This run uses the IHP SG13G2 PDK with a modified .lib file. The gates' delay, capacitance and power values were changed, so the results differ from those of the original IHP SG13G2. The other PDK files (.lef, .gds, wire RC) are unchanged.

==> config.mk <==
export PLATFORM = ihp-sg13g2
export DESIGN_NAME = ahb_led_sequencer
export DESIGN_NICKNAME = d
export VERILOG_FILES = /design/src/rtl/ahb_led_sequencer.sv
export SDC_FILE = /design/constraint.sdc
export NUM_CORES = 1
export LEC_CHECK = 0
export BUFFER_PORTS_ARGS = -buffer_cell sg13g2_buf_1
export CAP_MARGIN = 20
export CORE_MARGIN = 24
export CORE_UTILIZATION = 50
export CTS_BUF_LIST = sg13g2_buf_8
export CTS_CLUSTER_DIAMETER = 30
export DETAILED_ROUTE_END_ITERATION = 8
export GPL_TIMING_DRIVEN = 0
export LIB_FILES = /design/modified/sg13g2_stdcell_typ_1p20V_25C.lib
export PLACE_DENSITY_LB_ADDON = 0.2
export SETUP_SLACK_MARGIN = 0.15
export SYNTH_ARGS = -nofsm -noshare
export SYNTH_HDL_FRONTEND = slang
export SYNTH_SLANG_ARGS = --single-unit
==> constraint.sdc <==
create_clock -name HCLK -period 1.3 [get_ports HCLK]
set_input_delay 0 -clock HCLK [delete_from_list [all_inputs] [get_ports HCLK]]
set_output_delay 0 -clock HCLK [all_outputs]
set_load 0.005 [all_outputs]
==> src/rtl/ahb_led_sequencer.sv <==
// AHB-Lite LED sequencer: register file, step prescaler and 8-bit pattern engine.
// Every output is registered from the next-state values computed in one combinational block.
module ahb_led_sequencer #(
  parameter int PRESCALE_W = 24
) (
  input  logic        HCLK,
  input  logic        HRESETn,
  input  logic        HSEL,
  input  logic [31:0] HADDR,
  input  logic [1:0]  HTRANS,
  input  logic        HWRITE,
  input  logic [2:0]  HSIZE,
  input  logic [31:0] HWDATA,
  input  logic        HREADY,
  output logic        HREADYOUT,
  output logic        HRESP,
  output logic [31:0] HRDATA,
  output logic [7:0]  LED,
  output logic        IRQ
);

  localparam logic [1:0] ADDR_PATTERN = 2'd0;
  localparam logic [1:0] ADDR_CTRL    = 2'd1;
  localparam logic [1:0] ADDR_PERIOD  = 2'd2;
  localparam logic [1:0] MODE_STATIC  = 2'b00;
  localparam logic [1:0] MODE_BLINK   = 2'b01;
  localparam logic [1:0] MODE_ROTATE  = 2'b10;
  localparam logic [1:0] MODE_BOUNCE  = 2'b11;

  logic                  dp_act_r, dp_write_r;
  logic [1:0]            dp_addr_r;
  logic [7:0]            pattern_r, pattern_s;
  logic                  en_r, en_s;
  logic [1:0]            mode_r, mode_s;
  logic                  irq_en_r, irq_en_s;
  logic [PRESCALE_W-1:0] period_r, period_s;
  logic [PRESCALE_W-1:0] count_r, count_s;
  logic [7:0]            led_q_r, led_q_s;
  logic                  dir_r, dir_s;
  logic                  pend_r, pend_s;
  logic [7:0]            led_r, led_s;
  logic                  irq_r, irq_s;
  logic [31:0]           hrdata_r, hrdata_s;
  logic                  accept_s, restart_s, clr_s, tick_s;
  logic                  unused_s;

  function automatic logic [7:0] rot_left(input logic [7:0] v);
    return {v[6:0], v[7]};
  endfunction

  function automatic logic [7:0] rot_right(input logic [7:0] v);
    return {v[0], v[7:1]};
  endfunction

  assign HREADYOUT = 1'b1;
  assign HRESP     = 1'b0;
  assign HRDATA    = hrdata_r;
  assign LED       = led_r;
  assign IRQ       = irq_r;
  assign unused_s  = ^{HSIZE, HTRANS[0], HADDR[31:4], HADDR[1:0], HWDATA[31:PRESCALE_W]};

  // Next-state for register writes, prescaler, pattern engine, interrupt and read data
  always_comb begin
    accept_s  = HSEL & HREADY & HTRANS[1];
    pattern_s = pattern_r;
    en_s      = en_r;
    mode_s    = mode_r;
    irq_en_s  = irq_en_r;
    period_s  = period_r;
    restart_s = 1'b0;
    clr_s     = 1'b0;
    if (dp_act_r & dp_write_r) begin
      case (dp_addr_r)
        ADDR_PATTERN: begin pattern_s = HWDATA[7:0]; restart_s = 1'b1; end
        ADDR_CTRL: begin
          en_s      = HWDATA[0];
          mode_s    = HWDATA[2:1];
          irq_en_s  = HWDATA[3];
          restart_s = 1'b1;
        end
        ADDR_PERIOD: begin period_s = HWDATA[PRESCALE_W-1:0]; restart_s = 1'b1; end
        default: clr_s = HWDATA[8];
      endcase
    end else begin
      restart_s = 1'b0;
    end

    // a restart in the same cycle swallows the tick entirely
    tick_s = en_r & ~restart_s & (count_r == period_r);
    if (restart_s | ~en_r | tick_s) begin
      count_s = {PRESCALE_W{1'b0}};
    end else begin
      count_s = count_r + PRESCALE_W'(1);
    end

    led_q_s = led_q_r;
    dir_s   = dir_r;
    if (restart_s) begin
      led_q_s = pattern_s;
      dir_s   = 1'b0;
    end else if (!en_r) begin
      led_q_s = pattern_r;
      dir_s   = 1'b0;
    end else if (tick_s || mode_r == MODE_STATIC) begin
      case (mode_r)
        MODE_STATIC: led_q_s = pattern_r;
        MODE_BLINK:  led_q_s = (led_q_r == 8'h00) ? pattern_r : 8'h00;
        MODE_ROTATE: led_q_s = rot_left(led_q_r);
        MODE_BOUNCE: begin
          if (!dir_r && led_q_r[7]) begin
            dir_s   = 1'b1;
            led_q_s = rot_right(led_q_r);
          end else if (dir_r && led_q_r[0]) begin
            dir_s   = 1'b0;
            led_q_s = rot_left(led_q_r);
          end else begin
            led_q_s = dir_r ? rot_right(led_q_r) : rot_left(led_q_r);
          end
        end
        default: led_q_s = led_q_r;
      endcase
    end else begin
      led_q_s = led_q_r;
    end

    if (tick_s & irq_en_r) begin
      pend_s = 1'b1;
    end else if (clr_s) begin
      pend_s = 1'b0;
    end else begin
      pend_s = pend_r;
    end

    led_s = en_s ? led_q_s : 8'h00;
    irq_s = pend_s & irq_en_s;

    // read data reflects register contents during the data phase
    hrdata_s = 32'h0000_0000;
    if (accept_s & ~HWRITE) begin
      case (HADDR[3:2])
        ADDR_PATTERN: hrdata_s = {24'h00_0000, pattern_s};
        ADDR_CTRL:    hrdata_s = {28'h000_0000, irq_en_s, mode_s, en_s};
        ADDR_PERIOD:  hrdata_s = {{(32-PRESCALE_W){1'b0}}, period_s};
        default:      hrdata_s = {22'h00_0000, dir_s, pend_s, led_q_s};
      endcase
    end else begin
      hrdata_s = 32'h0000_0000;
    end
  end

  // State and output registers
  always_ff @(posedge HCLK or negedge HRESETn) begin
    if (!HRESETn) begin
      dp_act_r   <= 1'b0;
      dp_write_r <= 1'b0;
      dp_addr_r  <= 2'd0;
      pattern_r  <= 8'h00;
      en_r       <= 1'b0;
      mode_r     <= 2'b00;
      irq_en_r   <= 1'b0;
      period_r   <= {PRESCALE_W{1'b0}};
      count_r    <= {PRESCALE_W{1'b0}};
      led_q_r    <= 8'h00;
      dir_r      <= 1'b0;
      pend_r     <= 1'b0;
      led_r      <= 8'h00;
      irq_r      <= 1'b0;
      hrdata_r   <= 32'h0000_0000;
    end else begin
      dp_act_r <= accept_s;
      if (accept_s) begin
        dp_write_r <= HWRITE;
        dp_addr_r  <= HADDR[3:2];
      end
      pattern_r <= pattern_s;
      en_r      <= en_s;
      mode_r    <= mode_s;
      irq_en_r  <= irq_en_s;
      period_r  <= period_s;
      count_r   <= count_s;
      led_q_r   <= led_q_s;
      dir_r     <= dir_s;
      pend_r    <= pend_s;
      led_r     <= led_s;
      irq_r     <= irq_s;
      hrdata_r  <= hrdata_s;
    end
  end

endmodule

==> ihp-sg13g2_excerpts/config.mk <==
# Excerpt of ihp-sg13g2/config.mk
# A value set with ?= is a default, which the design's own settings replace.
export DONT_USE_CELLS += \
sg13g2_lgcp_1 \
sg13g2_sighold \
sg13g2_slgcp_1 \
sg13g2_dfrbp_2
export IO_PLACER_V ?= Metal2
export IO_PLACER_H ?= Metal3
export MIN_ROUTING_LAYER    ?= Metal2
export MAX_ROUTING_LAYER    ?= Metal5
==> ihp-sg13g2_excerpts/tech.lef <==
# Excerpt of ihp-sg13g2/lef/sg13g2_tech.lef
LAYER Metal1
  TYPE ROUTING ;
  DIRECTION HORIZONTAL ;
  PITCH 0.42 ;
  WIDTH 0.16 ;
END Metal1
LAYER Metal2
  TYPE ROUTING ;
  DIRECTION VERTICAL ;
  PITCH 0.48 ;
  WIDTH 0.20 ;
END Metal2
LAYER Metal3
  TYPE ROUTING ;
  DIRECTION HORIZONTAL ;
  PITCH 0.42 ;
  WIDTH 0.20 ;
END Metal3
LAYER Metal4
  TYPE ROUTING ;
  DIRECTION VERTICAL ;
  PITCH 0.48 ;
  WIDTH 0.20 ;
END Metal4
LAYER Metal5
  TYPE ROUTING ;
  DIRECTION HORIZONTAL ;
  PITCH 0.42 ;
  WIDTH 0.20 ;
END Metal5
# Excerpt of ihp-sg13g2/lef/sg13g2_stdcell.lef
SITE CoreSite
  CLASS CORE ;
  SIZE 0.48 BY 3.78 ;
END CoreSite
==> ihp-sg13g2_excerpts/setRC.tcl <==
# Excerpt of ihp-sg13g2/setRC.tcl
# kohm/um and pF/um, for estimates until the routed wires are extracted.
set_layer_rc -layer Metal2 -resistance 2.53519E-03 -capacitance 1.69121E-04
set_layer_rc -layer Metal3 -resistance 1.54329E-03 -capacitance 1.82832E-04
set_layer_rc -layer Metal4 -resistance 6.31424E-04 -capacitance 1.66454E-04
set_layer_rc -layer Metal5 -resistance 6.84051E-04 -capacitance 8.57431E-05
set_wire_rc -signal -resistance 2.07259E-03 -capacitance 1.73072E-04
set_wire_rc -clock -resistance 2.48603E-03 -capacitance 1.44812E-04
==> ihp-sg13g2_excerpts/modified/cells.lib <==
/* modified .lib: these are not the original PDK's values */
/* Excerpt of the modified library that the flow read. Cells: for some kinds of gate, the type with
   the most instances after synthesis of the first run. Some cells of the worst setup path after
   layout of the first run are included. Some of that path's arcs have their delay table, with only
   the index points near the path's slews and loads. Where several tables fit an arc's edges, the
   slowest sets its delay; tables that set no delay on this path are left out. The other tables are
   samples, cut to their first index points. Other cells, attributes and tables are omitted. */
/* /design/modified/sg13g2_stdcell_typ_1p20V_25C.lib (modified) */
library (sg13g2_stdcell_typ_1p20V_25C) {
  delay_model : table_lookup;
  capacitive_load_unit (1,pf);
  leakage_power_unit : "1pW";
  time_unit : "1ns";
  voltage_unit : "1V";
  nom_voltage : 1.2;
  power_lut_template (POWER_7x7ds1) {
    variable_1 : input_transition_time;
    variable_2 : total_output_net_capacitance;
  }
  lu_table_template (TIMING_DELAY_7x7ds1) {
    variable_1 : input_net_transition;
    variable_2 : total_output_net_capacitance;
  }
  power_lut_template (passive_POWER_7x1ds1) {
    variable_1 : input_transition_time;
  }
  cell (sg13g2_a21o_1) {
    area : 12.7008;
    pin (X) {
      direction : "output";
      function : "((A1*A2)+B1)";
      timing () {
        related_pin : "B1";
        timing_sense : positive_unate;
        timing_type : combinational;
        when : "(A1 * !A2)";
        cell_fall (TIMING_DELAY_7x7ds1) {
          index_1 ("0.0186, 0.0966");
          index_2 ("0.001, 0.0234");
          values ( \
            "0.082929, 0.142373", \
            "0.112746, 0.172532" \
          );
        }
      }
    }
    pin (A1) {
      direction : "input";
      capacitance : 0.00217406;
      rise_capacitance : 0.00216798;
      fall_capacitance : 0.00218015;
    }
    pin (A2) {
      direction : "input";
      capacitance : 0.00224587;
      rise_capacitance : 0.00228111;
      fall_capacitance : 0.00221062;
    }
    pin (B1) {
      direction : "input";
      capacitance : 0.0021053;
      rise_capacitance : 0.00215677;
      fall_capacitance : 0.00205385;
    }
  }
  cell (sg13g2_a21oi_1) {
    area : 9.072;
    cell_leakage_power : 84.713;
    pin (Y) {
      direction : "output";
      function : "!((A1*A2)+B1)";
    }
    pin (A1) {
      direction : "input";
      capacitance : 0.00241114;
      rise_capacitance : 0.00238874;
      fall_capacitance : 0.00243354;
    }
    pin (A2) {
      direction : "input";
      capacitance : 0.00243959;
      rise_capacitance : 0.00247666;
      fall_capacitance : 0.00240253;
    }
    pin (B1) {
      direction : "input";
      capacitance : 0.00230263;
      rise_capacitance : 0.00235904;
      fall_capacitance : 0.00224623;
    }
  }
  cell (sg13g2_and2_1) {
    area : 9.072;
    cell_leakage_power : 154.123;
    pin (X) {
      direction : "output";
      function : "(A*B)";
      timing () {
        related_pin : "B";
        timing_sense : positive_unate;
        timing_type : combinational;
        cell_fall (TIMING_DELAY_7x7ds1) {
          index_1 ("0.0186, 0.0966");
          index_2 ("0.001, 0.0234");
          values ( \
            "0.0614448, 0.117965", \
            "0.0973659, 0.155017" \
          );
        }
      }
    }
    pin (A) {
      direction : "input";
      capacitance : 0.0021866;
      rise_capacitance : 0.00218816;
      fall_capacitance : 0.00218504;
    }
    pin (B) {
      direction : "input";
      capacitance : 0.00218106;
      rise_capacitance : 0.00222697;
      fall_capacitance : 0.00213516;
    }
  }
  cell (sg13g2_buf_1) {
    area : 7.2576;
    cell_leakage_power : 141.206;
    pin (X) {
      direction : "output";
      function : "A";
    }
    pin (A) {
      direction : "input";
      capacitance : 0.00187861;
      rise_capacitance : 0.00190297;
      fall_capacitance : 0.00185426;
    }
  }
  cell (sg13g2_buf_8) {
    area : 23.5872;
    pin (X) {
      direction : "output";
      function : "A";
      timing () {
        related_pin : "A";
        timing_sense : positive_unate;
        timing_type : combinational;
        cell_fall (TIMING_DELAY_7x7ds1) {
          index_1 ("0.0186, 0.0966");
          index_2 ("0.001, 0.1872");
          values ( \
            "0.0409765, 0.0835796", \
            "0.0651287, 0.108518" \
          );
        }
      }
    }
    pin (A) {
      direction : "input";
      capacitance : 0.0071096;
      rise_capacitance : 0.00722835;
      fall_capacitance : 0.00699086;
    }
  }
  cell (sg13g2_dfrbpq_1) {
    area : 48.9888;
    cell_leakage_power : 428.833;
    pin (Q) {
      direction : "output";
      function : "IQ";
      timing () {
        related_pin : "CLK";
        timing_sense : non_unate;
        timing_type : rising_edge;
        cell_fall (TIMING_DELAY_7x7ds1) {
          index_1 ("0.0186, 0.0966");
          index_2 ("0.001, 0.0234, 0.039");
          values ( \
            "0.146571, 0.198662, 0.231544", \
            "0.182299, 0.23451, 0.267523" \
          );
        }
      }
    }
    pin (CLK) {
      direction : "input";
      capacitance : 0.00307434;
      rise_capacitance : 0.00329598;
      fall_capacitance : 0.00281577;
      internal_power () {
        rise_power (passive_POWER_7x1ds1) {
          index_1 ("0.0186, 0.0966, 0.174");
          values ( \
            "0.0148027, 0.0142851, 0.0143204" \
          );
        }
      }
    }
    pin (D) {
      direction : "input";
      capacitance : 0.00157578;
      rise_capacitance : 0.00156458;
      fall_capacitance : 0.00158699;
    }
    pin (RESET_B) {
      direction : "input";
      capacitance : 0.00564619;
      rise_capacitance : 0.00565721;
      fall_capacitance : 0.005637;
    }
    ff (IQ,IQN) {
      clear : "RESET_B'";
      clocked_on : "CLK";
      next_state : "D";
    }
  }
  cell (sg13g2_inv_1) {
    area : 5.4432;
    cell_leakage_power : 52.2927;
    pin (Y) {
      direction : "output";
      function : "!(A)";
      timing () {
        related_pin : "A";
        timing_sense : negative_unate;
        timing_type : combinational;
        cell_rise (TIMING_DELAY_7x7ds1) {
          index_1 ("0.0186, 0.0966, 0.174");
          index_2 ("0.001, 0.0234");
          values ( \
            "0.0195365, 0.0806521", \
            "0.0378417, 0.12101", \
            "0.0469863, 0.152978" \
          );
        }
      }
    }
    pin (A) {
      direction : "input";
      capacitance : 0.00243733;
      rise_capacitance : 0.00248132;
      fall_capacitance : 0.00239335;
    }
  }
  cell (sg13g2_mux2_1) {
    area : 18.144;
    cell_leakage_power : 295.607;
    pin (X) {
      direction : "output";
      function : "(!S*A0)+(S*A1)";
      timing () {
        related_pin : "A0";
        timing_sense : positive_unate;
        timing_type : combinational;
        cell_rise (TIMING_DELAY_7x7ds1) {
          index_1 ("0.0186, 0.0966, 0.174");
          index_2 ("0.001, 0.0234");
          values ( \
            "0.0645429, 0.122237", \
            "0.0935559, 0.151521", \
            "0.113299, 0.171994" \
          );
        }
      }
      internal_power () {
        related_pin : "S";
        rise_power (POWER_7x7ds1) {
          index_1 ("0.0186, 0.0966, 0.174");
          index_2 ("0.001, 0.0234");
          values ( \
            "0.008986, 0.0093628", \
            "0.00889558, 0.00925326", \
            "0.00886469, 0.00915228" \
          );
        }
      }
    }
    pin (A0) {
      direction : "input";
      capacitance : 0.00272494;
      rise_capacitance : 0.00276655;
      fall_capacitance : 0.00268332;
    }
    pin (A1) {
      direction : "input";
      capacitance : 0.00282692;
      rise_capacitance : 0.00286836;
      fall_capacitance : 0.00278547;
    }
    pin (S) {
      direction : "input";
      capacitance : 0.0049493;
      rise_capacitance : 0.00499466;
      fall_capacitance : 0.00490395;
    }
  }
  cell (sg13g2_nand2_1) {
    area : 7.2576;
    cell_leakage_power : 69.0588;
    pin (Y) {
      direction : "output";
      function : "!(A*B)";
      timing () {
        related_pin : "A";
        timing_sense : negative_unate;
        timing_type : combinational;
        cell_rise (TIMING_DELAY_7x7ds1) {
          index_1 ("0.0186, 0.0966, 0.174");
          index_2 ("0.001, 0.0234");
          values ( \
            "0.0186288, 0.0712254", \
            "0.0358386, 0.106201", \
            "0.044427, 0.133913" \
          );
        }
      }
    }
    pin (A) {
      direction : "input";
      capacitance : 0.0031168;
      rise_capacitance : 0.00316185;
      fall_capacitance : 0.00307176;
    }
    pin (B) {
      direction : "input";
      capacitance : 0.00321637;
      rise_capacitance : 0.00334371;
      fall_capacitance : 0.00308902;
    }
  }
  cell (sg13g2_nor2_1) {
    area : 7.2576;
    cell_leakage_power : 73.8019;
    pin (Y) {
      direction : "output";
      function : "!(A+B)";
    }
    pin (A) {
      direction : "input";
      capacitance : 0.00285824;
      rise_capacitance : 0.00283145;
      fall_capacitance : 0.00288503;
    }
    pin (B) {
      direction : "input";
      capacitance : 0.00274392;
      rise_capacitance : 0.0028132;
      fall_capacitance : 0.00267462;
    }
  }
  cell (sg13g2_nor4_2) {
    area : 21.7728;
    pin (Y) {
      direction : "output";
      function : "!(A+B+C+D)";
      timing () {
        related_pin : "A";
        timing_sense : negative_unate;
        timing_type : combinational;
        cell_rise (TIMING_DELAY_7x7ds1) {
          index_1 ("0.0186, 0.0966");
          index_2 ("0.001, 0.0468, 0.078");
          values ( \
            "0.0856271, 0.297308, 0.43928", \
            "0.105228, 0.317332, 0.459815" \
          );
        }
      }
    }
    pin (A) {
      direction : "input";
      capacitance : 0.00541335;
      rise_capacitance : 0.00535081;
      fall_capacitance : 0.00547588;
    }
    pin (B) {
      direction : "input";
      capacitance : 0.00537413;
      rise_capacitance : 0.00535782;
      fall_capacitance : 0.00539043;
    }
    pin (C) {
      direction : "input";
      capacitance : 0.00533174;
      rise_capacitance : 0.00535814;
      fall_capacitance : 0.00530533;
    }
    pin (D) {
      direction : "input";
      capacitance : 0.00520193;
      rise_capacitance : 0.00537556;
      fall_capacitance : 0.0050283;
    }
  }
  cell (sg13g2_o21ai_1) {
    area : 9.072;
    cell_leakage_power : 89.9144;
    pin (Y) {
      direction : "output";
      function : "!((A1+A2)*B1)";
      timing () {
        related_pin : "A1";
        timing_sense : negative_unate;
        timing_type : combinational;
        cell_rise (TIMING_DELAY_7x7ds1) {
          index_1 ("0.0186, 0.0966");
          index_2 ("0.001, 0.0234, 0.039");
          values ( \
            "0.0441154, 0.147594, 0.218449", \
            "0.0629299, 0.168981, 0.240024" \
          );
        }
      }
    }
    pin (A1) {
      direction : "input";
      capacitance : 0.00380985;
      rise_capacitance : 0.00391452;
      fall_capacitance : 0.00370518;
    }
    pin (A2) {
      direction : "input";
      capacitance : 0.00377488;
      rise_capacitance : 0.00398612;
      fall_capacitance : 0.00356364;
    }
    pin (B1) {
      direction : "input";
      capacitance : 0.00362688;
      rise_capacitance : 0.00372857;
      fall_capacitance : 0.00352519;
    }
  }
  cell (sg13g2_or4_1) {
    area : 14.5152;
    cell_leakage_power : 83.153;
    pin (X) {
      direction : "output";
      function : "(A+B+C+D)";
      timing () {
        related_pin : "A";
        timing_sense : positive_unate;
        timing_type : combinational;
        cell_rise (TIMING_DELAY_7x7ds1) {
          index_1 ("0.0186, 0.0966, 0.174");
          index_2 ("0.001, 0.0234, 0.039");
          values ( \
            "0.066199, 0.134447, 0.177748", \
            "0.108417, 0.176516, 0.219832", \
            "0.137591, 0.2069, 0.250058" \
          );
        }
      }
    }
    pin (A) {
      direction : "input";
      capacitance : 0.00289839;
      rise_capacitance : 0.00291314;
      fall_capacitance : 0.00288364;
    }
    pin (B) {
      direction : "input";
      capacitance : 0.00279681;
      rise_capacitance : 0.00283612;
      fall_capacitance : 0.00275751;
    }
    pin (C) {
      direction : "input";
      capacitance : 0.00276012;
      rise_capacitance : 0.00281721;
      fall_capacitance : 0.00270303;
    }
    pin (D) {
      direction : "input";
      capacitance : 0.00266816;
      rise_capacitance : 0.00278496;
      fall_capacitance : 0.00255137;
    }
  }
  cell (sg13g2_tiehi) {
    area : 7.2576;
    cell_leakage_power : 59.8081;
    pin (L_HI) {
      direction : "output";
      function : "1";
    }
  }
  cell (sg13g2_xnor2_1) {
    area : 14.5152;
    cell_leakage_power : 192.819;
    pin (Y) {
      direction : "output";
      function : "!(A^B)";
      timing () {
        related_pin : "A";
        timing_sense : non_unate;
        timing_type : combinational;
        cell_rise (TIMING_DELAY_7x7ds1) {
          index_1 ("0.0186, 0.0966");
          index_2 ("0.001, 0.0234, 0.039");
          values ( \
            "0.0505884, 0.173366, 0.257003", \
            "0.0762022, 0.203282, 0.287257" \
          );
        }
      }
      internal_power () {
        related_pin : "B";
        rise_power (POWER_7x7ds1) {
          index_1 ("0.0186, 0.0966, 0.174");
          index_2 ("0.001, 0.0234, 0.039");
          values ( \
            "0.00676146, 0.00673336, 0.00657996", \
            "0.00647485, 0.00660885, 0.00657629", \
            "0.00647959, 0.0066207, 0.00657396" \
          );
        }
      }
    }
    pin (A) {
      direction : "input";
      capacitance : 0.00556557;
      rise_capacitance : 0.00559843;
      fall_capacitance : 0.00553271;
    }
    pin (B) {
      direction : "input";
      capacitance : 0.00503743;
      rise_capacitance : 0.00505851;
      fall_capacitance : 0.00501634;
    }
  }
}
(results with the modified .lib)
==> After elaboration in Yosys (flattened, before gate mapping) <==
Cells that the tools add are included.
{ "op_classes": {"addsub": 1, "eq_ne": 8, "muxes": 34, "bitwise_logic": 13, "reduce_logical": 9} }
{ "ops": {"columns": ["cell", "n"], "rows": [
  ["two-way mux 8 bit", 10],
  ["two-way mux 24 bit", 3],
  ["case mux 24 bit (3 select lines)", 1],
  ["two-way mux 32 bit", 1],
  ["case mux 8 bit (4 select lines)", 1],
  ["adder 24 x 1 -> 24 bit (second input constant)", 1],
  ["== test 24 bit", 1],
  ["two-way mux 1 bit", 16],
  ["AND 1 bit", 8],
  ["== test 2 bit (second input constant)", 4],
  ["logical NOT 8 bit", 1],
  ["== test 2 x 1 -> 1 bit (second input constant)", 3],
  ["logical NOT 2 bit", 3],
  ["two-way mux 2 bit", 2],
  ["inverter 1 bit", 3],
  ["OR reduction 3 bit", 1],
  ["logical AND 1 bit", 2],
  ["OR 1 bit", 2],
  ["logical NOT 1 bit", 1],
  ["logical OR 1 bit", 1]
]} }
{ "totals": {"register_bits": 115, "input_bits": 74, "out_inout_bits": 43, "wordCells": 80} }

==> Depth between registers and ports, before layout <==
Gate-level depths: netlist of the first run.
{ "logic_depth": {"depth_word": 13, "depth_mapped": 11, "mapped_depth_nobuf": 6} }

==> Worst setup path before layout of the first run <==
Ideal clock, no wire load.
{ "synth_path": {"path_kind": "register -> register", "startpoint": "register dp_write_r", "endpoint": "register hrdata_r[9] (netlist: HRDATA[9])", "setup_ns": 0.110, "arrival_ns": 1.051, "t_required_ns": 1.190, "slack_ns": 0.138, "path_stages_with_launch": 11, "n_path_buf": 4, "synth_period_minus_slack_ns": 1.162, "cell_sequence": "dfrbpq_1 buf_8 and2_1 buf_4 a21o_1 buf_4 or4_1 buf_1 or4_1 o21ai_1 a21o_1"} }
{ "synth_via": {"elab_chain_len": 11, "word_cells_on_any_way": 12, "cone_classes": "7 x mux; 4 x bitwise; 1 x reduce/logical"} }
{ "synth_lines": {"columns": ["element", "line", "rtl"], "rows": [
  ["start: declaration", "30", "logic dp_act_r, dp_write_r;"],
  ["start signal: assignment", "155", "dp_write_r <= 1'b0;"],
  ["start signal: assignment", "172", "dp_write_r <= HWRITE;"],
  ["AND 1 bit (*)", "72", "if (dp_act_r & dp_write_r) begin"],
  ["two-way mux 1 bit", "72", null],
  ["inverter 1 bit", "89", "tick_s = en_r & ~restart_s & (count_r == period_r);"],
  ["AND 1 bit (2 in a row)", "89", null],
  ["logical OR 1 bit", "104", "end else if (tick_s || mode_r == MODE_STATIC) begin"],
  ["two-way mux 1 bit", "104", null],
  ["two-way mux 1 bit", "101", "end else if (!en_r) begin"],
  ["two-way mux 1 bit", "98", "if (restart_s) begin"],
  ["case mux 24 bit (3 select lines) (*)", "140", "case (HADDR[3:2])"],
  ["two-way mux 32 bit (*)", "139", "if (accept_s & ~HWRITE) begin"],
  ["net hrdata_s[9]", "43", "logic [31:0] hrdata_r, hrdata_s;"],
  ["end signal: assignment", "186", "hrdata_r <= hrdata_s;"],
  ["end: declaration", "43", null]
]} }
Mark *: on every way through the listed nets, which the timed path passes. The rest lies on a longest branch.
A chain may end at the register's enable or synchronous reset.

==> Final worst setup path of the first run <==
{ "layout_path": {"startpoint": "register dp_write_r", "endpoint": "register led_q_r[6]"} }
{ "layout_via": {"elab_chain_len": 9, "word_cells_on_any_way": 10, "cone_classes": "5 x mux; 4 x bitwise; 1 x reduce/logical"} }
{ "layout_lines": {"columns": ["element", "line", "rtl"], "rows": [
  ["AND 1 bit (*)", "72", null],
  ["two-way mux 1 bit", "72", null],
  ["inverter 1 bit", "89", null],
  ["AND 1 bit (2 in a row)", "89", null],
  ["logical OR 1 bit", "104", null],
  ["two-way mux 8 bit", "104", null],
  ["two-way mux 8 bit", "101", null],
  ["two-way mux 8 bit (*)", "98", null],
  ["net led_q_s[6]", "38", "logic [7:0] led_q_r, led_q_s;"],
  ["end signal: assignment", "181", "led_q_r <= led_q_s;"],
  ["end: declaration", "38", null]
]} }
Marked as above.

==> The excerpt's cells in the synthesized netlist of the first run <==
{ "synth_cell_usage": {"columns": ["lib_cell", "n", "area_um2"], "rows": [
  ["dfrbpq_1", 107, 5241.8],
  ["nor2_1", 48, 348.4],
  ["buf_1", 44, 319.3],
  ["nand2_1", 44, 319.3],
  ["o21ai_1", 39, 353.8],
  ["xnor2_1", 35, 508.0],
  ["mux2_1", 29, 526.2],
  ["a21oi_1", 27, 244.9],
  ["and2_1", 26, 235.9],
  ["inv_1", 20, 108.9],
  ["a21o_1", 16, 203.2],
  ["or4_1", 8, 116.1],
  ["nor4_2", 2, 43.5],
  ["buf_8", 1, 23.6],
  ["tiehi", 1, 7.3],
  ["types not in the excerpt (19)", 165, 1759.6],
  ["all cells", 612, 10359.9]
]} }

==> Worst setup path after layout of the first run, arc by arc <==
With extracted wires. A load is pins plus wire; the timer also models wire resistance, so a delay can differ from the table's value at that load.
{ "layout_path_start": {"path_kind": "register -> register", "launch_clk_at_ns": 0.1336} }
{ "layout_path_arcs": {"columns": ["lib_cell", "arc", "edge_in_out", "input_wire_delay_ns", "input_slew_ns", "fanout", "output_load_pF", "cell_delay_ns", "out_arrival_ns"], "rows": [
  ["dfrbpq_1", "CLK -> Q", "rise -> fall", 0.0000, 0.0206, 1, 0.0080, 0.1638, 0.2973],
  ["buf_8", "A -> X", "fall -> fall", 0.0001, 0.0318, 2, 0.0058, 0.0462, 0.3436],
  ["and2_1", "B -> X", "fall -> fall", 0.0000, 0.0120, 1, 0.0043, 0.0667, 0.4103],
  ["buf_4", "A -> X", "fall -> fall", 0.0000, 0.0245, 2, 0.0117, 0.0472, 0.4576],
  ["buf_8", "A -> X", "fall -> fall", 0.0001, 0.0156, 2, 0.0112, 0.0424, 0.5000],
  ["a21o_1", "A1 -> X", "fall -> fall", 0.0002, 0.0128, 1, 0.0080, 0.1008, 0.6010],
  ["buf_8", "A -> X", "fall -> fall", 0.0000, 0.0375, 3, 0.0180, 0.0507, 0.6517],
  ["nor4_2", "A -> Y", "fall -> rise", 0.0005, 0.0148, 2, 0.0104, 0.1279, 0.7801],
  ["buf_1", "A -> X", "rise -> rise", 0.0001, 0.1111, 1, 0.0032, 0.0606, 0.8409],
  ["buf_2", "A -> X", "rise -> rise", 0.0000, 0.0173, 3, 0.0142, 0.0491, 0.8901],
  ["buf_1", "A -> X", "rise -> rise", 0.0001, 0.0255, 1, 0.0048, 0.0414, 0.9316],
  ["buf_2", "A -> X", "rise -> rise", 0.0001, 0.0189, 2, 0.0070, 0.0425, 0.9742],
  ["a221oi_1", "A2 -> Y", "rise -> fall", 0.0001, 0.0168, 2, 0.0069, 0.0741, 1.0483],
  ["a21o_1", "B1 -> X", "fall -> fall", 0.0001, 0.0966, 2, 0.0106, 0.1384, 1.1868],
  ["buf_1", "A -> X", "fall -> fall", 0.0001, 0.0452, 1, 0.0051, 0.0482, 1.2351],
  ["o21ai_1", "A1 -> Y", "fall -> rise", 0.0000, 0.0170, 1, 0.0025, 0.0506, 1.2857]
]} }
{ "layout_capture": {"arrival_ns": 1.2858, "t_required_ns": 1.3230, "slack_ns": 0.0373} }

(results with the modified .lib)
==> results of run 1 <==
layout make-up:
| cell class | count | area [um2] | area share |
|---|---|---|---|
| tie cells | 10 | 72.6 | 0.00562 |
| plain buffers | 60 | 655 | 0.0507 |
| clock inverters | 5 | 27.2 | 0.00211 |
| repair buffers | 162 | 1660 | 0.128 |
| clock buffers | 17 | 401 | 0.0311 |
| multi-input cells | 422 | 4720 | 0.365 |
| inverters | 21 | 118 | 0.00913 |
| flip-flops and latches | 107 | 5260 | 0.408 |
state kept, by name (all words and copies together), names as in the netlist:
register	flops
LED	8
HRDATA	24
IRQ	1
en_r	1
pattern_r	8
irq_en_r	1
dp_write_r	1
dir_r	1
count_r	24
pend_r	1
mode_r	2
led_q_r	8
dp_addr_r	2
period_r	24
dp_act_r	1
metrics by stage:
step	total power (W)	cells	instance area (um2)
2_1_floorplan	0.00950	620	10400
3_3_place_gp	0.0103	682	10900
3_5_place_dp	0.0104	725	11200
4_1_cts	0.0126	786	12300
5_1_grt	0.0137	804	12900
6_report	0.0132	804	12900
what timing repair did:
item / in CTS / in global routing
hold buffers: 0 / 0
gates resized for setup: 69 / 60
pin swaps: 44 / 47
endpoints found under the hold margin: 0 / 0
cloned: 0 / 0
endpoints found under the setup margin: 77 / 63
setup buffers: 39 / 18
logic make-up after synthesis:
logic type / after synthesis / synth area share
AO/OA/AOI/OAI: 103 / 0.104
XOR/XNOR: 48 / 0.0673
buffers and inverters: 81 / 0.0595
flip-flops: 107 / 0.506
multiplexers: 29 / 0.0508
other: 2 / 0.00140
AND/OR/NAND/NOR: 242 / 0.211
worst min path at each step:
stage | depth (start not counted) | to
2_1_floorplan | 0 | HRDATA[0]$_DFF_PN0_
3_3_place_gp | 3 | period_r[5]$_DFF_PN0_
3_5_place_dp | 3 | period_r[4]$_DFF_PN0_
4_1_cts | 3 | period_r[5]$_DFF_PN0_
5_1_grt | 2 | period_r[15]$_DFF_PN0_
6_report | 3 | period_r[5]$_DFF_PN0_
critical path: stages, from the launching register on:
cell and delay [ns]:
dfrbpq_1 0.16, buf_8 0.05, and2_1 0.07, buf_4 0.05
buf_8 0.04, a21o_1 0.10, buf_8 0.05, nor4_2 0.13
buf_1 0.06, buf_2 0.05, buf_1 0.04, buf_2 0.04
a221oi_1 0.07, a21o_1 0.14, buf_1 0.05, o21ai_1 0.05
cell usage after synthesis (all sizes together) (9+ instances only):
master  instances  share of area
a21o           16          0.020
a21oi          27          0.024
a221oi         12          0.017
a22oi           9         0.0094
and2           26          0.023
buf            60          0.048
dfrbpq        107           0.51
inv            21          0.011
mux2           29          0.051
nand2          46          0.033
nand2b          9         0.0079
nand3          38          0.033
nand4          12          0.013
nor2           48          0.034
nor3           18          0.016
nor4           14          0.017
o21ai          39          0.034
xnor2          35          0.049
xor2           13          0.018
metal layers:
| layer | vias to the layer above | GRT usage | routed length, um |
|---|---|---|---|
| Metal5 | - | 0 | 60 |
| Metal4 | 8 | 0.00390 | 1750 |
| Metal3 | 278 | 0.142 | 10800 |
| Metal2 | 2435 | 0.209 | 11400 |
| Metal1 | 2551 | - | - |
where the power goes:
group | total (W) | internal [W] | switching, W
combinational | 0.00376 | 0.00182 | 0.00194
sequential | 0.00776 | 0.00742 | 0.000338
clock | 0.00169 | 0.000848 | 0.000841
total | 0.0132 | 0.0101 | 0.00311
==> metrics.txt, run 1 <==
status complete, but fails checks; failing checks max-fanout violations; Final WS setup 0.0373 ns; worst hold slack 0.0175 ns; Synth Area per Inst 16.9 um2; ys flop type dfrbpq_1; TritonCTS clock tree done; first-pass detailed-route iteration total 4; CTS Root Cell buf_8; Yosys reg bits between 100 and 150; CTS H-tree depth 4; RSZ-0062 raised after global routing true; clock-pin slew on the worst setup and hold paths about 0.020 ns; critical path peak fanout 3; vias in the first global route 5199; I/O Pins 117; DRT antenna net count 0; Pins Over Slew Limit 0; number of synthesis warnings 1; gr usage total 0.0868; gr ovfl total 0; Clock Tree Buf Depth 2; Crit Path Category flop to flop; DR vias/cell 6.56; maximum vdd drop 19.4 mV; max frequency 0.792 GHz; FP Rows 37; min-delay src HWDATA[5]; Final min period about 1.3 ns; relative slew slack 0.837; drt drc 0; Crit. End Element flop; crit path capture led_q_r[6]$_DFF_PN0_; Post-Syn Instances 612; FF-to-FF End led_q_r[6]$_DFF_PN0_; Critical Path RT 1.32 ns; total negative slack 0 ns; antenna fix cells 0; Worst Hold Class primary input to flop; most common cell after layout, fill and taps aside buf_1; Skew-Pair Late Insertion Delay 0.14 ns; area delta synth->final 24.6%; port buffer count 62; initial antenna violation count 0; total CTS buffers 17; Core Box Area 0.0201 mm2; LEAKAGE roughly 550 nW; final period utilization 0.971; TritonCTS Sinks about 110; chip width 192 um; Max Cap Viol 0; Place WS -0.180 ns; drt first-iter violations 412; filler cell count roughly 980; TAP cells 0; Die Y 192 um; critical path launch point type flop; Critical Path Start dp_write_r$_DFFE_PN0P_; share of layout cells above drive strength 1 0.173; Netlist Area Pre-Place 0.0104 mm2; first-pass GRT wire length 36200 um; most frequent cells in the layout buf_1 (162), dfrbpq_1 (95), nand2_1 (43); final core occ 0.643; max-fanout violation count 1; final HPWL from detailed placement 17200 um; WL final 24000 um; endpoints failing setup 0; Hold Vio Cnt, Final 0; Max Clock Skew 0.00449 ns; nets@finish 875; worst-case reg-to-reg path depth 15; pwr dens 1020 mW/mm2; post-DR wirelength/cell about 30 um; Initial Util 0.516; vias post-DR 5272; routability congestion estimate from global placement 0.527; synth unique cells 34; pin count of the biggest net entering global routing 17; sequential-to-total area share from yosys stat 0.506; Reg-to-Reg Start dp_write_r$_DFFE_PN0P_; worst-margin pin slew 0.408 ns; r2r setup slk about 0.037 ns; Worst Path Arrival 1.29 ns; Die Area 0.0368 mm2
(Power assumes the default switching activity.)
==> run 2, diff against run 1 <==
PLACE_DENSITY = 0.75   (was unset)
PLACE_DENSITY_LB_ADDON = unset   (was 0.2)
(results with the modified .lib)
==> run 2 against run 1 <==
  * The run still ends with max-fanout violations unresolved
  * Sequential power is 0.5% lower
  * Sequential cell count unchanged
  * Clock-buffer cell count did not move
  * Largest cell class unchanged
  * Largest power group unchanged
==> metrics.txt, run 2 (synthesis gave the netlist of run 1 again) <==
pin count of the biggest net entering global routing 17; Worst Path Arrival 1.30 ns; RSZ-0062 raised after global routing true; worst hold slack 0.0260 ns; Final min period 1.29 ns; Initial Util 0.516; Multi-input gate area 0.00457 mm2; Reg-to-Reg Start count_r[11]$_DFF_PN0_; post-DR wirelength/cell 29.4 um; cell count of the worst hold path 2; worst-case reg-to-reg path depth 10; Placed Instance Area between 0.01 and 0.015 mm2; Hold Vio Cnt, Final 0; Core Box Area 0.0201 mm2; most common cell after layout, fill and taps aside buf_1; final period utilization 0.991; FF-to-FF End HRDATA[2]$_DFF_PN0_; initial antenna violation count 0; worst-margin pin slew 0.351 ns; antenna fix cells 0; relative slew slack 0.860; Die Y roughly 190 um; WL final 23300 um; Clock Tree Buf Depth 2; Pins Over Slew Limit 0; FP Rows 37; final core occ 0.613; DRT antenna net count 0; maximum vdd drop 13.9 mV; Seq. cell area 0.00526 mm2; failing checks max-fanout violations; endpoints failing setup 0; TritonCTS clock tree done; port buffer count 62; Crit Path Category flop to flop; hold endpoint period_r[15]$_DFF_PN0_; TritonCTS Sinks ~110; vias post-DR 5229; most frequent cells in the layout buf_1 (162), dfrbpq_1 (98), nor2_1 (47); TAP cells 0; Critical Path RT roughly 1.3 ns; critical path launch point type flop; fin area between 0.01 and 0.015 mm2; area delta synth->final 18.8%; I/O Pins 117; total negative slack 0 ns; min-delay src HWDATA[15]; drt drc 0; Worst Hold Class primary input to flop; CTS Root Cell buf_8; Crit. End Element flop; CTS hold repair buffers 0; routability congestion estimate from global placement 0.532; critical path peak fanout 5; Max Cap Viol 0; status complete, but fails checks; drt first-iter violations 350; Cells after DPL 724; Skew-Pair Late Insertion Delay 0.13 ns; final HPWL from detailed placement around 17000 um; Max Clock Skew just under 0.007 ns; gr usage total 0.0840; Final Non-Filler Cells 794; first-pass detailed-route iteration total 5; total CTS buffers 17; CTS H-tree depth 4; max frequency between 0.7 and 0.8 GHz; vias in the first global route 5293; clock-pin slew on the worst setup and hold paths ~0.02 ns; filler cell count a little over 1000; LEAKAGE 570 nW; r2r setup slk 0.01 ns; gr ovfl total 0; pwr dens 1010 mW/mm2; chip width about 190 um; first-pass GRT wire length 35500 um; share of layout cells above drive strength 1 0.120; DR vias/cell about 6.6; nets@finish 865; Die Area 0.0368 mm2; max-fanout violation count 1
[run 2: final cells by class]
| cell class | count | area share |
|---|---|---|
| Tie cell | 10 | 0.00590 |
| Multi-Input combinational cell | 422 | 0.371 |
| Timing Repair Buffer | 152 | 0.103 |
| Sequential cell | 107 | 0.427 |
| Clock buffer | 17 | 0.0326 |
| Inverter | 21 | 0.00943 |
| Buffer | 60 | 0.0486 |
| Clock inverter | 5 | 0.00221 |
[run 2: power by group]
part	switching [W]	internal, W	total, W
clock network	0.000803	0.000848	0.00165
registers	0.000310	0.00741	0.00772
logic	0.00178	0.00131	0.00308
[run 2: worst max path at each step]
stage                                endpoint  depth (start not counted)                     start
after floorplan           HRDATA[9]$_DFF_PN0_                         10    dp_write_r$_DFFE_PN0P_
after global placement          IRQ$_DFF_PN0_                          1                   HRESETn
after detailed placement  HRDATA[7]$_DFF_PN0_                         11  dp_addr_r[1]$_DFFE_PN0P_
after CTS                 HRDATA[0]$_DFF_PN0_                         12    dp_write_r$_DFFE_PN0P_
after global routing      HRDATA[2]$_DFF_PN0_                         10     count_r[11]$_DFF_PN0_
final                     HRDATA[2]$_DFF_PN0_                         10     count_r[11]$_DFF_PN0_
[run 2: what timing repair did]
action | in CTS | in global routing
gates resized for setup | 44 | 31
pin swaps | 30 | 21
setup buffers | 35 | 13
endpoints found under the setup margin | 76 | 61
cloned | 0 | 0
[run 2: metrics by stage]
step           total power [W]  worst slack, ns
6_report                0.0125           0.0121
5_1_grt                 0.0129          -0.0540
4_1_cts                 0.0123           0.0561
3_5_place_dp            0.0104           -0.219
3_3_place_gp            0.0103           -0.677
2_1_floorplan          0.00950            0.155
[run 2: routing by layer]
| metal | vias to the layer above | GRT usage | routed length, um |
|---|---|---|---|
| Metal1 | 2538 | - | - |
| Metal2 | 2419 | 0.195 | 10800 |
| Metal3 | 253 | 0.143 | 11100 |
| Metal4 | 19 | 0.00378 | 1320 |
| Metal5 | - | 0 | 119 |
[run 2: critical path, cell delays in order (launching register included)]
cell and delay, ns:
dfrbpq_1 0.16, buf_4 0.06, xnor2_1 0.10, nand4_1 0.13, buf_1 0.07, nor4_2 0.15, a21o_1 0.15, buf_4 0.07
buf_1 0.06, nor4_1 0.05, or4_1 0.17
==> run 3, diff against run 2 <==
PLACE_DENSITY = 0.78   (was 0.75)
clock period = 1.1 ns   (was 1.3 ns; I/O delays follow)
(results with the modified .lib)
==> run 3 against run 2 <==
  * The run ends with max-fanout violations, negative setup slack unresolved
  * Design area rose by 7.0%
  * Via count rose by 8.7%
  * Worst hold slack got worse by 0.0058 ns
  * Clock-buffer cell count did not move
  * Critical path depth rose by 1
  * Sequential power rose by 19%
  * Sequential share of layout area fell by 2.7 points
  * Die area did not move
  * Clock skew rose by 0.0025 ns
  * Global-route usage rose by 0.50 points
  * Maximum frequency rose by 2.0%
  * Total power rose by 26%
  * Critical endpoint is now LED[3]$_DFF_PN0_
==> metrics.txt, run 3 (synthesis gave the netlist of run 1 again) <==
Max Clock Skew between 0.009 and 0.01 ns; Core Box Area between 0.02 and 0.025 mm2; total CTS buffers 17; final HPWL from detailed placement 17600 um; Crit-path slowest cell dfrbpq_2; cell mode on critical path buf_2; clock-pin slew on the worst setup and hold paths 0.02 ns; worst-margin pin slew 0.328 ns; I/O Pins 117; worst-case reg-to-reg path depth 11; Metal2 WL 12000 um; drt drc 0; fin area 0.0132 mm2; Worst Path Arrival 1.28 ns; hold endpoint period_r[4]$_DFF_PN0_; pwr dens approximately 1200 mW/mm2; Placed Instance Area 0.0114 mm2; Hold Vio Cnt, Final 0; gr usage total 0.0890; drt first-iter violations 544; nets@finish 904; vias in the first global route 5342; Metal3 wire len around 11000 um; relative slew slack 0.869; r2r setup slk -0.16 ns; Final WS setup -0.163 ns; chip width around 190 um; TAP cells 0; max frequency between 0.7 and 0.8 GHz; Multi-input gate area 0.00467 mm2; Metal4 Wirelength around 2600 um; Skew-Pair Late Insertion Delay 0.14 ns; status complete, but fails checks; Die Y 192 um; Pins Over Slew Limit 0; port buffer count 62; maximum vdd drop 16.0 mV; Initial Util 0.516; CTS Root Cell buf_8; Cells after DPL 726; Die Area 0.0368 mm2; worst path cell trace xnor2_1 > nand4_1 > buf_2 > buf_1 > nor4_2 > buf_2 > buf_1 > nand2_2 > a221oi_1 > buf_2 > and2_1; critical path peak fanout 5; most frequent cells in the layout buf_1 (173), dfrbpq_1 (91), buf_2 (43); Worst Hold Class primary input to flop; LEAKAGE 551 nW; share of layout cells above drive strength 1 0.185; area delta synth->final 27.2%; DR vias/cell around 6.7; Seq. cell area 0.00527 mm2; Critical Path RT 1.12 ns; CTS H-tree depth 4; most common cell after layout, fill and taps aside buf_1; first-pass detailed-route iteration total 5; min-delay src HWDATA[4]; TritonCTS Sinks ~110; total negative slack -6.10 ns; initial antenna violation count 0; filler cell count roughly 920; TritonCTS clock tree done; first-pass GRT wire length 37100 um; FF-to-FF End LED[3]$_DFF_PN0_; max-fanout violation count 1; pin count of the biggest net entering global routing 17; slowest stage delay, CP between 0.15 and 0.2 ns; Max Cap Viol 0; Final Non-Filler Cells 843; DRT antenna net count 0; antenna fix cells 0; Crit Path Category flop to flop; Final min period 1.26 ns; Reg-to-Reg Start count_r[9]$_DFF_PN0_; endpoints failing setup 53; Crit. End Element flop; cell count of the worst hold path 3; vias post-DR 5682; post-DR wirelength/cell 30.4 um; RSZ-0062 raised after global routing true; critical path launch point type flop; failing checks max-fanout violations, negative setup slack; WL final roughly 26000 um; Clock Tree Buf Depth 2; final period utilization 1.15; FP Rows 37; routability congestion estimate from global placement 0.517; gr ovfl total 0
[run 3: layer usage]
metal / part of all wire / global-route usage
Metal2: 0.47 / 0.220
Metal3: 0.43 / 0.137
Metal4: 0.10 / 0.00890
Metal5: 0.0037 / 0.000576
[run 3: worst max-delay path: cells and delay by family (launching register included)]
| kind | cells | cell delay [ns] |
|---|---|---|
| flip-flops | 1 | 0.18 |
| buffers and inverters | 5 | 0.34 |
| XOR/XNOR | 1 | 0.10 |
| AND/OR/NAND/NOR | 4 | 0.37 |
| AO/OA/AOI/OAI | 1 | 0.15 |
[run 3: cell type report]
type                    count  share of cell area
plain buffers              60              0.0522
clock buffers              17              0.0304
clock inverters            15             0.00620
inverters                  21             0.00895
multi-input cells         422               0.354
flip-flops and latches    107               0.400
tie cells                  10             0.00551
repair buffers            191               0.142
[run 3: repair_timing]
| item | CTS | global route |
|---|---|---|
| gates resized for setup | 59 | 57 |
| setup buffers | 41 | 42 |
| hold buffers | 0 | 2 |
| pin swaps | 20 | 53 |
| endpoints found under the hold margin | 0 | 2 |
| setup endpoints to repair | 85 | 72 |
[run 3: how the worst max path moves through the flow]
stage / startpoint / to / cells past startpoint
5_1_grt: period_r[12]$_DFF_PN0_ / LED[2]$_DFF_PN0_ / 10
6_report: count_r[9]$_DFF_PN0_ / LED[3]$_DFF_PN0_ / 11
4_1_cts: dp_write_r$_DFFE_PN0P_ / HRDATA[7]$_DFF_PN0_ / 12
3_3_place_gp: HRESETn / period_r[11]$_DFF_PN0_ / 1
2_1_floorplan: dp_write_r$_DFFE_PN0P_ / HRDATA[2]$_DFF_PN0_ / 10
3_5_place_dp: period_r[6]$_DFF_PN0_ / HRDATA[3]$_DFF_PN0_ / 8
[run 3: power by group]
part	switching (W)	internal [W]
clock	0.00105	0.00103
combinational	0.00234	0.00209
sequential	0.000417	0.00877
total	0.00381	0.0119
[run 3: stage by stage]
stage / power [W] / hold WS [ns] / setup WS (ns) / utilization
after floorplan: 0.0113 / 0.0922 / 0.00966 / -
after global placement: 0.0122 / 0.157 / -0.868 / 0.551
after detailed placement: 0.0124 / 0.156 / -0.367 / 0.567
after CTS: 0.0151 / 0.0108 / -0.141 / 0.627
after global routing: 0.0163 / 0.00860 / -0.249 / 0.657
final: 0.0157 / 0.0202 / -0.163 / 0.657
